### config.mk
export PLATFORM = asap7
export DESIGN_NAME = demux2_stream
export DESIGN_NICKNAME = d
export VERILOG_FILES = /design/src/rtl/demux2_stream.sv
export SDC_FILE = /design/constraint.sdc
export NUM_CORES = 1
export LEC_CHECK = 0
export BUFFER_PORTS_ARGS = -buffer_cell BUFx2_ASAP7_75t_R
export CAP_MARGIN = 20
export CORE_ASPECT_RATIO = 0.6
export CORE_MARGIN = 2
export CORE_UTILIZATION = 53
export CORNER = BC
export CTS_CLUSTER_SIZE = 10
export DETAILED_ROUTE_END_ITERATION = 8
export HOLD_SLACK_MARGIN = 3.0
export PLACE_DENSITY = 0.88
export SLEW_MARGIN = 20
export SYNTH_ARGS = -nofsm -noshare
export SYNTH_HDL_FRONTEND = slang
export SYNTH_SLANG_ARGS = --single-unit
### constraint.sdc
# times in ps, capacitances in fF
create_clock -name CLOCK -period 180 [get_ports CLOCK]
set_input_delay 36 -clock CLOCK [delete_from_list [all_inputs] [get_ports CLOCK]]
set_output_delay 36 -clock CLOCK [all_outputs]
set_load 0.5 [all_outputs]
### src/rtl/demux2_stream.sv
`timescale 1ns/1ps
// ---------------------------------------------------------------------------
// demux2_stream
// Registered 1-to-2 stream demultiplexer. One word per cycle is accepted on a
// valid/ready input and steered by S into a one-entry holding register for
// output 0 or output 1. Each output drains independently on its own
// valid/ready port, so a stalled output never blocks the other one.
//
// Ports
//   CLOCK           rising-edge clock
//   RESET           asynchronous active-low reset
//   S               destination select, sampled on accept
//   D[n-1:0]        input data word
//   VALID / READY   input handshake (READY is combinational)
//   Y0, VALID0      output 0 data / word present
//   READY0          output 0 downstream takes the word
//   Y1, VALID1      output 1 data / word present
//   READY1          output 1 downstream takes the word
//   COUNT0/COUNT1   words delivered per output, modulo 256
// ---------------------------------------------------------------------------
module demux2_stream #(
  parameter int n = 16
) (
  input  logic         CLOCK,
  input  logic         RESET,
  input  logic         S,
  input  logic [n-1:0] D,
  input  logic         VALID,
  output logic         READY,
  output logic [n-1:0] Y0,
  output logic         VALID0,
  input  logic         READY0,
  output logic [n-1:0] Y1,
  output logic         VALID1,
  input  logic         READY1,
  output logic [7:0]   COUNT0,
  output logic [7:0]   COUNT1
);

  typedef enum logic {
    ST_EMPTY = 1'b0,
    ST_FULL  = 1'b1
  } state_t;

  logic [1:0] w_valid;
  logic [1:0] w_out_ready;
  logic       w_sel_ready;
  logic       w_accept;

  assign w_out_ready = {READY1, READY0};

  // READY looks only at the output addressed by S. A FULL output can still
  // take a word when it drains in the same edge.
  assign w_sel_ready = S ? (!w_valid[1] | w_out_ready[1])
                         : (!w_valid[0] | w_out_ready[0]);
  assign READY       = RESET & w_sel_ready;
  assign w_accept    = VALID & READY;

  for (genvar gi = 0; gi < 2; gi++) begin : g_out
    state_t       r_state;
    logic [n-1:0] r_data;
    logic [7:0]   r_count;
    logic         w_fill;
    logic         w_drain;

    assign w_fill  = w_accept & (S == 1'(gi));
    assign w_drain = (r_state == ST_FULL) & w_out_ready[gi];

    always_ff @(posedge CLOCK or negedge RESET) begin
      if (!RESET) begin
        r_state <= ST_EMPTY;
        r_data  <= '0;
        r_count <= '0;
      end else begin
        if (w_drain) begin
          r_count <= r_count + 8'd1;
        end
        case (r_state)
          ST_EMPTY: begin
            if (w_fill) begin
              r_data  <= D;
              r_state <= ST_FULL;
            end
          end
          ST_FULL: begin
            // A fill while FULL only happens together with a drain, so the
            // register is simply reloaded and stays FULL.
            if (w_fill) begin
              r_data <= D;
            end else if (w_drain) begin
              r_state <= ST_EMPTY;
            end
          end
          default: r_state <= ST_EMPTY;
        endcase
      end
    end
  end

  assign w_valid[0] = (g_out[0].r_state == ST_FULL);
  assign w_valid[1] = (g_out[1].r_state == ST_FULL);

  assign VALID0 = w_valid[0];
  assign VALID1 = w_valid[1];
  assign Y0     = g_out[0].r_data;
  assign Y1     = g_out[1].r_data;
  assign COUNT0 = g_out[0].r_count;
  assign COUNT1 = g_out[1].r_count;

endmodule

### asap7_excerpts/config.mk
# From asap7/config.mk (excerpt)
# The design's config.mk overrides what is set with ?=.
export DONT_USE_CELLS          = *x1p*_ASAP7* *xp*_ASAP7*
export DONT_USE_CELLS          += SDF* ICG*
export PLACE_DENSITY ?= 0.60
export MIN_ROUTING_LAYER       ?= M2
export MIN_CLK_ROUTING_LAYER   ?= M4
export MAX_ROUTING_LAYER       ?= M7
### asap7_excerpts/tech.lef
# From asap7/lef/asap7_tech_1x_201209.lef (excerpt)
LAYER M1
  TYPE ROUTING ;
  DIRECTION VERTICAL ;
  PITCH 0.036 ;
  WIDTH 0.018 ;
END M1
LAYER M2
  TYPE ROUTING ;
  DIRECTION HORIZONTAL ;
  WIDTH 0.018 ;
  PITCH 0.045 0.036 ;
END M2
LAYER M3
  TYPE ROUTING ;
  DIRECTION VERTICAL ;
  PITCH 0.036 ;
  WIDTH 0.018 ;
END M3
LAYER M4
  TYPE ROUTING ;
  DIRECTION HORIZONTAL ;
  PITCH 0.048 ;
  WIDTH 0.024 ;
END M4
LAYER M5
  TYPE ROUTING ;
  DIRECTION VERTICAL ;
  PITCH 0.048 ;
  WIDTH 0.024 ;
END M5
LAYER M6
  TYPE ROUTING ;
  DIRECTION HORIZONTAL ;
  PITCH 0.064 ;
  WIDTH 0.032 ;
END M6
LAYER M7
  TYPE ROUTING ;
  DIRECTION VERTICAL ;
  PITCH 0.064 ;
  WIDTH 0.032 ;
  TYPE ROUTING ;
  DIRECTION VERTICAL ;
END M7
# From asap7/lef/asap7sc7p5t_28_R_1x_220121a.lef (excerpt)
SITE asap7sc7p5t
  CLASS CORE ;
  SIZE 0.054 BY 0.270 ;
END asap7sc7p5t
### asap7_excerpts/setRC.tcl
# From asap7/setRC.tcl (excerpt)
# kohm/um and fF/um, for estimates until the routed wires are extracted.
set_layer_rc -layer M2 -resistance 4.62311E-02 -capacitance 1.84542E-01
set_layer_rc -layer M3 -resistance 3.63251E-02 -capacitance 1.53955E-01
set_layer_rc -layer M4 -resistance 2.03083E-02 -capacitance 1.89434E-01
set_layer_rc -layer M5 -resistance 1.93005E-02 -capacitance 1.71593E-01
set_layer_rc -layer M6 -resistance 1.18619E-02 -capacitance 1.76146E-01
set_layer_rc -layer M7 -resistance 1.25311E-02 -capacitance 1.47030E-01
set_wire_rc -signal -resistance 3.23151E-02 -capacitance 1.73323E-01
set_wire_rc -clock -resistance 5.13971E-02 -capacitance 1.44549E-01
### asap7_excerpts/cells.lib
/* Excerpt of the cell library that the flow read, with its values unchanged. Cells: for some kinds
   of gate, the type with the most total area after synthesis. Some cells of the worst setup path
   after layout are included. Some of that path's arcs have their delay table, with only the index
   points near the path's slews and loads. Of an arc's conditions, only those that set its delay on
   the path are kept. All files have the units and conditions of the first. Everything else is left
   out. */
/* asap7/lib/NLDM/asap7sc7p5t_AO_RVT_FF_nldm_211120.lib.gz */
library (asap7sc7p5t_AO_RVT_FF_nldm_211120) {
  delay_model : table_lookup;
  capacitive_load_unit (1,ff);
  leakage_power_unit : "1pW";
  time_unit : "1ps";
  voltage_unit : "1V";
  input_threshold_pct_fall : 50;
  input_threshold_pct_rise : 50;
  nom_temperature : 0;
  nom_voltage : 0.77;
  output_threshold_pct_fall : 50;
  output_threshold_pct_rise : 50;
  slew_lower_threshold_pct_fall : 10;
  slew_lower_threshold_pct_rise : 10;
  slew_upper_threshold_pct_fall : 90;
  slew_upper_threshold_pct_rise : 90;
  operating_conditions (PVT_0P77V_0C) {
    process : 1;
    temperature : 0;
    voltage : 0.77;
  }
  cell (AO21x1_ASAP7_75t_R) {
    area : 0.08748;
    leakage_power () {
      value : 82.0151;
    }
    pin (Y) {
      direction : output;
      function : "(A1 * A2) + (B)";
    }
    pin (A1) {
      direction : input;
      capacitance : 0.620008;
    }
    pin (A2) {
      direction : input;
      capacitance : 0.634173;
    }
    pin (B) {
      direction : input;
      capacitance : 0.634463;
    }
  }
}
/* asap7/lib/NLDM/asap7sc7p5t_INVBUF_RVT_FF_nldm_220122.lib.gz */
library (asap7sc7p5t_INVBUF_RVT_FF_nldm_211120) {
  lu_table_template (delay_template_7x7_x1) {
    variable_1 : input_net_transition;
    variable_2 : total_output_net_capacitance;
  }
  cell (BUFx3_ASAP7_75t_R) {
    area : 0.08748;
    pin (Y) {
      direction : output;
      function : "A";
      timing () {
        related_pin : "A";
        timing_sense : positive_unate;
        timing_type : combinational;
        cell_fall (delay_template_7x7_x1) {
          index_1 ("5, 10");
          index_2 ("1.44, 2.88");
          values ( \
            "12.1753, 13.7857", \
            "13.7892, 15.4008" \
          );
        }
      }
    }
    pin (A) {
      direction : input;
      capacitance : 0.693513;
    }
  }
  cell (INVx1_ASAP7_75t_R) {
    area : 0.04374;
    leakage_power () {
      value : 32.6162;
    }
    pin (Y) {
      direction : output;
      function : "!A";
    }
    pin (A) {
      direction : input;
      capacitance : 0.683716;
    }
  }
}
/* asap7/lib/NLDM/asap7sc7p5t_OA_RVT_FF_nldm_211120.lib.gz */
library (asap7sc7p5t_OA_RVT_FF_nldm_211120) {
  lu_table_template (delay_template_7x7_x1) {
    variable_1 : input_net_transition;
    variable_2 : total_output_net_capacitance;
  }
  cell (OA211x2_ASAP7_75t_R) {
    area : 0.11664;
    pin (Y) {
      direction : output;
      function : "(A1 * B * C) + (A2 * B * C)";
      timing () {
        related_pin : "B";
        timing_sense : positive_unate;
        timing_type : combinational;
        when : "(A1 * A2 * C)";
        cell_fall (delay_template_7x7_x1) {
          index_1 ("5, 10");
          index_2 ("1.44, 2.88");
          values ( \
            "25.5709, 28.4498", \
            "27.1545, 30.0301" \
          );
        }
      }
    }
    pin (A1) {
      direction : input;
      capacitance : 0.541166;
    }
    pin (A2) {
      direction : input;
      capacitance : 0.570419;
    }
    pin (B) {
      direction : input;
      capacitance : 0.437017;
    }
    pin (C) {
      direction : input;
      capacitance : 0.447261;
    }
  }
}
/* asap7/lib/NLDM/asap7sc7p5t_SIMPLE_RVT_FF_nldm_211120.lib.gz */
library (asap7sc7p5t_SIMPLE_RVT_FF_nldm_250407) {
  lu_table_template (delay_template_7x7) {
    variable_1 : input_net_transition;
    variable_2 : total_output_net_capacitance;
  }
  cell (NOR2x1_ASAP7_75t_R) {
    area : 0.08748;
    cell_leakage_power : 45.8729;
    leakage_power () {
      value : 45.8729;
    }
    pin (Y) {
      direction : output;
      function : "(!A * !B)";
    }
    pin (A) {
      direction : input;
      capacitance : 1.08944;
    }
    pin (B) {
      direction : input;
      capacitance : 1.10419;
    }
  }
  cell (OR3x1_ASAP7_75t_R) {
    area : 0.08748;
    pin (Y) {
      direction : output;
      function : "(A) + (B) + (C)";
      timing () {
        related_pin : "C";
        timing_sense : positive_unate;
        timing_type : combinational;
        cell_fall (delay_template_7x7) {
          index_1 ("20, 40, 80");
          index_2 ("0.72, 1.44");
          values ( \
            "22.3352, 24.8895", \
            "24.8863, 27.5249", \
            "28.8688, 31.6153" \
          );
        }
      }
    }
    pin (A) {
      direction : input;
      capacitance : 0.653695;
    }
    pin (B) {
      direction : input;
      capacitance : 0.613187;
    }
    pin (C) {
      direction : input;
      capacitance : 0.646268;
    }
  }
  cell (XNOR2x2_ASAP7_75t_R) {
    area : 0.16038;
    cell_leakage_power : 154.365;
    leakage_power () {
      value : 154.365;
    }
    pin (Y) {
      direction : output;
      function : "(A * B) + (!A * !B)";
    }
    pin (A) {
      direction : input;
      capacitance : 1.08224;
    }
    pin (B) {
      direction : input;
      capacitance : 1.01434;
    }
  }
}
/* asap7/lib/NLDM/asap7sc7p5t_SEQ_RVT_FF_nldm_220123.lib */
library (asap7sc7p5t_SEQ_RVT_FF_nldm_220123) {
  lu_table_template (delay_template_7x7) {
    variable_1 : input_net_transition;
    variable_2 : total_output_net_capacitance;
  }
  cell (DFFASRHQNx1_ASAP7_75t_R) {
    area : 0.37908;
    leakage_power () {
      value : 190.671;
    }
    pin (QN) {
      direction : output;
      function : "IQN";
      timing () {
        related_pin : "CLK";
        timing_sense : non_unate;
        timing_type : rising_edge;
        cell_fall (delay_template_7x7) {
          index_1 ("20, 40");
          index_2 ("1.44, 2.88, 5.76");
          values ( \
            "44.7739, 51.0991, 60.73", \
            "48.9207, 55.2367, 64.8754" \
          );
        }
      }
    }
    pin (CLK) {
      direction : input;
      capacitance : 0.503152;
    }
    pin (D) {
      direction : input;
      capacitance : 0.623429;
    }
    pin (RESETN) {
      direction : input;
      capacitance : 0.802909;
    }
    pin (SETN) {
      direction : input;
      capacitance : 1.16446;
    }
    ff (IQN,IQNN) {
      clear : "!SETN";
      clocked_on : "CLK";
      next_state : "!D";
      preset : "!RESETN";
    }
  }
}
## Use of the excerpt's cells after synthesis

Cells by type:

| cell type | number | area of all instances (µm²) |
|---|---|---|
| DFFASRHQNx1 | 50 | 18.954 |
| AO21x1 | 35 | 3.062 |
| NOR2x1 | 33 | 2.887 |
| INVx1 | 53 | 2.318 |
| XNOR2x2 | 9 | 1.443 |
| OR3x1 | 6 | 0.525 |
| BUFx3 | 5 | 0.437 |
| OA211x2 | 1 | 0.117 |
| other types (14) | 27 | 2.741 |
| all cells | 219 | 32.484 |

## Slew, load and delay along the final worst setup path

Loads are pin plus wire capacitance. Wire resistance can move a delay away from a plain table lookup.

- Kind: register -> output
- Clock arrival at the launching flip-flop: 40.8 ps

Arcs:

| cell type | arc | edge in and out | wire delay to the input (ps) | input transition (ps) | load capacitance (fF) | cell delay (ps) | arrival at the output (ps) |
|---|---|---|---|---|---|---|---|
| DFFASRHQNx1 | CLK -> QN | rise -> fall | 0.0 | 30.2 | 3.01 | 53.5 | 94.3 |
| OR3x1 | C -> Y | fall -> fall | 0.3 | 27.9 | 0.61 | 22.9 | 117.5 |
| OA211x2 | B -> Y | fall -> fall | 0.1 | 8.1 | 0.90 | 25.5 | 143.0 |
| BUFx3 | A -> Y | fall -> fall | 0.1 | 9.7 | 0.73 | 12.9 | 156.0 |

- Arrival: 156.1 ps
- Required time: 144.0 ps
- Path slack: -12.1 ps

==> parameters.txt <==
Parameter                              Value

Synthesis
  Cell type contributing the most total cell area after synthesis    DFFASRHQNx1_ASAP7_75t_R
  Avg Cell Area, Syn    0.1483 sq um
  Prevailing post-synth register cell    DFFASRHQNx1_ASAP7_75t_R
  Post-synth top area share    58.35%
  Area fraction in and, or, nand and nor cells after synthesis    15.39%
  Synth Instances    219
  Most frequent cells after synthesis    INVx1_ASAP7_75t_R (53), DFFASRHQNx1_ASAP7_75t_R (50), AO21x1_ASAP7_75t_R (35)
  Async S/R FF share, synth    100.0%
  Sequential area share after synthesis    58.35%
  Adder and majority cell fraction of the synthesized area    0%
  Main combinational cell family by area after synthesis    simple AND/OR/NAND/NOR gates
  Total of warnings raised by yosys    1
  Post-synthesis xor/xnor area fraction    5.521%
  Fraction of the mapped netlist area in compound gates    11.13%
  Largest cells by area after synthesis    DFFASRHQNx1_ASAP7_75t_R (58%), AO21x1_ASAP7_75t_R (9.4%), NOR2x1_ASAP7_75t_R (8.9%)
  Number of distinct library cells after synthesis    22
  Most frequently used cell type in the post-synthesis netlist    INVx1_ASAP7_75t_R
  Register bit count reported by yosys    50
  Summed instance area of the synthesized netlist    32.48 sq um

STA
  Final number of max-transition violations    0
  Normalized max-slew margin    78.50%
  Final count of hold timing violations    0
  RSZ-0062 raised after global routing    true
  # setup viols final    1
  Maximum clock rate    5206 MHz
  Worst Max-Slew Pin Slew    68.80 ps
  Share of the cycle needed by the critical path after routing    106.7%
  Final clock skew    3.088 ps
  Final critical-path required period    192.1 ps
  Fin worst setup slack    -12.08 ps

Setup path
  Delay contributed by the slowest stage of the critical path    54 ps
  Buffers plus inverters on the worst setup path    1
  Startpoint type of the worst setup path    register
  Worst setup path end    READY
  Worst Reg2Reg Path Length in Cells    4
  Largest delay share family, worst path    flip-flops
  Worst flop-to-flop path endpoint    Y0[4]$_DFFE_PN0P_
  Worst Path Max Fanout    4
  Critical path endpoint category    output port
  Source of the worst register-to-register timing path    VALID0$_DFF_PN0_
  Slowest cell on the critical path    DFFASRHQNx1_ASAP7_75t_R
  R2R Setup Slk    16 ps
  Worst endpoint required time    144 ps
  Crit path depth    3
  Critical path type    reg -> out
  Crit path arrival time    156 ps
  Launching element of the worst setup path    VALID0$_DFF_PN0_
  Worst-path cell chain    OR3x1 > OA211x2 > BUFx3

Clock network
  Clock net sink count    50
  Worst-case clock buffer depth    2
  Clock Root Buffer    BUFx2_ASAP7_75t_R
  Clock latency on the worst-skew pair    41 ps
  Total CTS buffers    5
  CTS H-tree lvls    2
  Clock tree from TritonCTS    built
  Clock slew at reported path FFs    31 ps

Detailed routing
  DR DRC count    0
  Starting DRC count in detailed routing    113
  Final Routed Wirelength    687 um
  Detail Route Antenna Nets    0
  Routed wire length per instance    1.700 um
  Pre-antenna DRT Iters    2
  Routed vias/inst    5.814
  Detailed-route via count    2349

Finish
  Finished layout cell area    43.10 sq um
  Fraction of layout instances using a drive strength above 1    33.98%
  Area Growth Syn to Fin    32.68%
  Final standard cell utilization of the core    75.68%
  Count of nets after finishing    383
  Inserted Diodes    0
  Fillcell total    310

Floorplan
  I/O pin count    73
  Height of the die    10.06 um
  Std-Cell Core Area    56.95 sq um
  Die X    14.11 um
  Area enclosed by the die boundary    142.0 sq um
  Effective utilization at floorplan    57.04%
  Number of rows created at floorplan    21

Power and ir drop
  Leakage power total    19.04 nW
  Tot Pwr    1.303 mW
  Power Dens Cells    30230 nW/um^2
  Worst IR Drop VDD    10.75 mV

GRT
  Global-route wire length before repair    1.055 mm
  Residual overflow from global routing    0
  Maximum number of pins on one net before global-route repair    34
  Number of global-route vias before repair    2141
  Overall track demand over capacity in global routing    5.795%

Place
  I/O Buffers    72
  HPWL after detailed placement    545.7 um
  Placement-stage cell area    41.13 sq um
  Placer congestion estimate    0.5523

Status
  Failing checks    negative setup slack
  Run status    finished, violations left

Flow run
  Max capacitance violation total    0

Worst hold path
  Hold crit path type    in -> reg
placed cells by master (no fill, tap or decap):
cell                     count
AND2x2_ASAP7_75t_R           4
AND4x1_ASAP7_75t_R           2
AO21x1_ASAP7_75t_R          35
BUFx12_ASAP7_75t_R           1
BUFx2_ASAP7_75t_R           91
BUFx3_ASAP7_75t_R            7
BUFx6f_ASAP7_75t_R           2
BUFx8_ASAP7_75t_R            1
DFFASRHQNx1_ASAP7_75t_R     50
INVx1_ASAP7_75t_R           53
INVx2_ASAP7_75t_R            1
NAND2x1_ASAP7_75t_R          1
NOR2x1_ASAP7_75t_R          33
NOR3x1_ASAP7_75t_R           1
OA211x2_ASAP7_75t_R          1
OA21x2_ASAP7_75t_R           2
OAI21x1_ASAP7_75t_R          2
OR2x2_ASAP7_75t_R            4
OR3x1_ASAP7_75t_R            6
OR4x1_ASAP7_75t_R            2
OR5x1_ASAP7_75t_R            2
TIEHIx1_ASAP7_75t_R         50
XNOR2x1_ASAP7_75t_R          2
XNOR2x2_ASAP7_75t_R          9
per-stage QoR:
stage	TNS (ps)	hold slack, ps	std cells	worst slack (ps)
6_report	-12.08	5.128	404	-12.08
5_1_grt	-16.69	3.083	404	-16.69
4_1_cts	-15.47	4.481	391	-15.47
3_5_place_dp	0	41.44	381	11.63
3_3_place_gp	0	41.49	381	13.40
2_1_floorplan	0	19.10	268	22.27
logic make-up after synthesis:
| logic type | Yosys count |
|---|---|
| buffers and inverters | 62 |
| AND/OR/NAND/NOR | 55 |
| flip-flops | 50 |
| AO/OA/AOI/OAI | 40 |
| XOR/XNOR | 11 |
| other | 1 |
layout make-up:
type / count / area (sq um) / share of cell area [%]
clock buffers: 8 / 0.8456 / 1.962
inverters: 54 / 2.377 / 5.514
multi-input cells: 106 / 10.41 / 24.15
flip-flops and latches: 50 / 18.95 / 43.98
well taps: 42 / 1.225 / 2.842
tie cells: 50 / 2.187 / 5.074
repair buffers: 94 / 7.100 / 16.47
timing repair:
action                                  CTS  global route
resized for setup                         1             0
setup buffers                             0             1
hold buffers                              2            12
endpoints found under the hold margin     4            21
gates cloned                              0             0
endpoints found under the setup margin    1             1
pin swaps                                 1             0
power breakdown:
part           total (mW)  switching [mW]  internal [mW]  leakage, nW
clock               0.234           0.127          0.108        0.641
combinational       0.458           0.183          0.275         12.6
sequential          0.611          0.0946          0.516         5.82
worst min-delay path by stage:
stage / start / to / slack, ps / cells after the start
floorplan: RESET / COUNT0[0]$_DFFE_PN0P_ / 19 / 0
global placement: RESET / COUNT1[1]$_DFFE_PN0P_ / 41 / 1
detailed placement: RESET / COUNT1[1]$_DFFE_PN0P_ / 41 / 1
CTS: D[3] / Y0[3]$_DFFE_PN0P_ / 4 / 2
global route: D[6] / Y0[6]$_DFFE_PN0P_ / 3 / 2
finish: D[10] / Y1[10]$_DFFE_PN0P_ / 5 / 2
per-layer routing:
| metal | part of all wire [%] | up-vias | GRT usage [%] | wire [um] |
|---|---|---|---|---|
| M1 | - | 886 | - | - |
| M2 | 38 | 1243 | 12.91 | 258 |
| M3 | 44 | 182 | 9.928 | 299 |
| M4 | 14 | 38 | 3.877 | 98 |
| M5 | 4.4 | 0 | 2.024 | 30 |
| M6 | 0 | 0 | 0 | 0 |
| M7 | 0 | - | 0 | 0 |
state kept, by name, indices dropped and copies added, names as in the netlist:
signal,cells
VALID0,1
Y1,16
COUNT1,8
Y0,16
VALID1,1
COUNT0,8
Power figures use the tool's default switching activity.
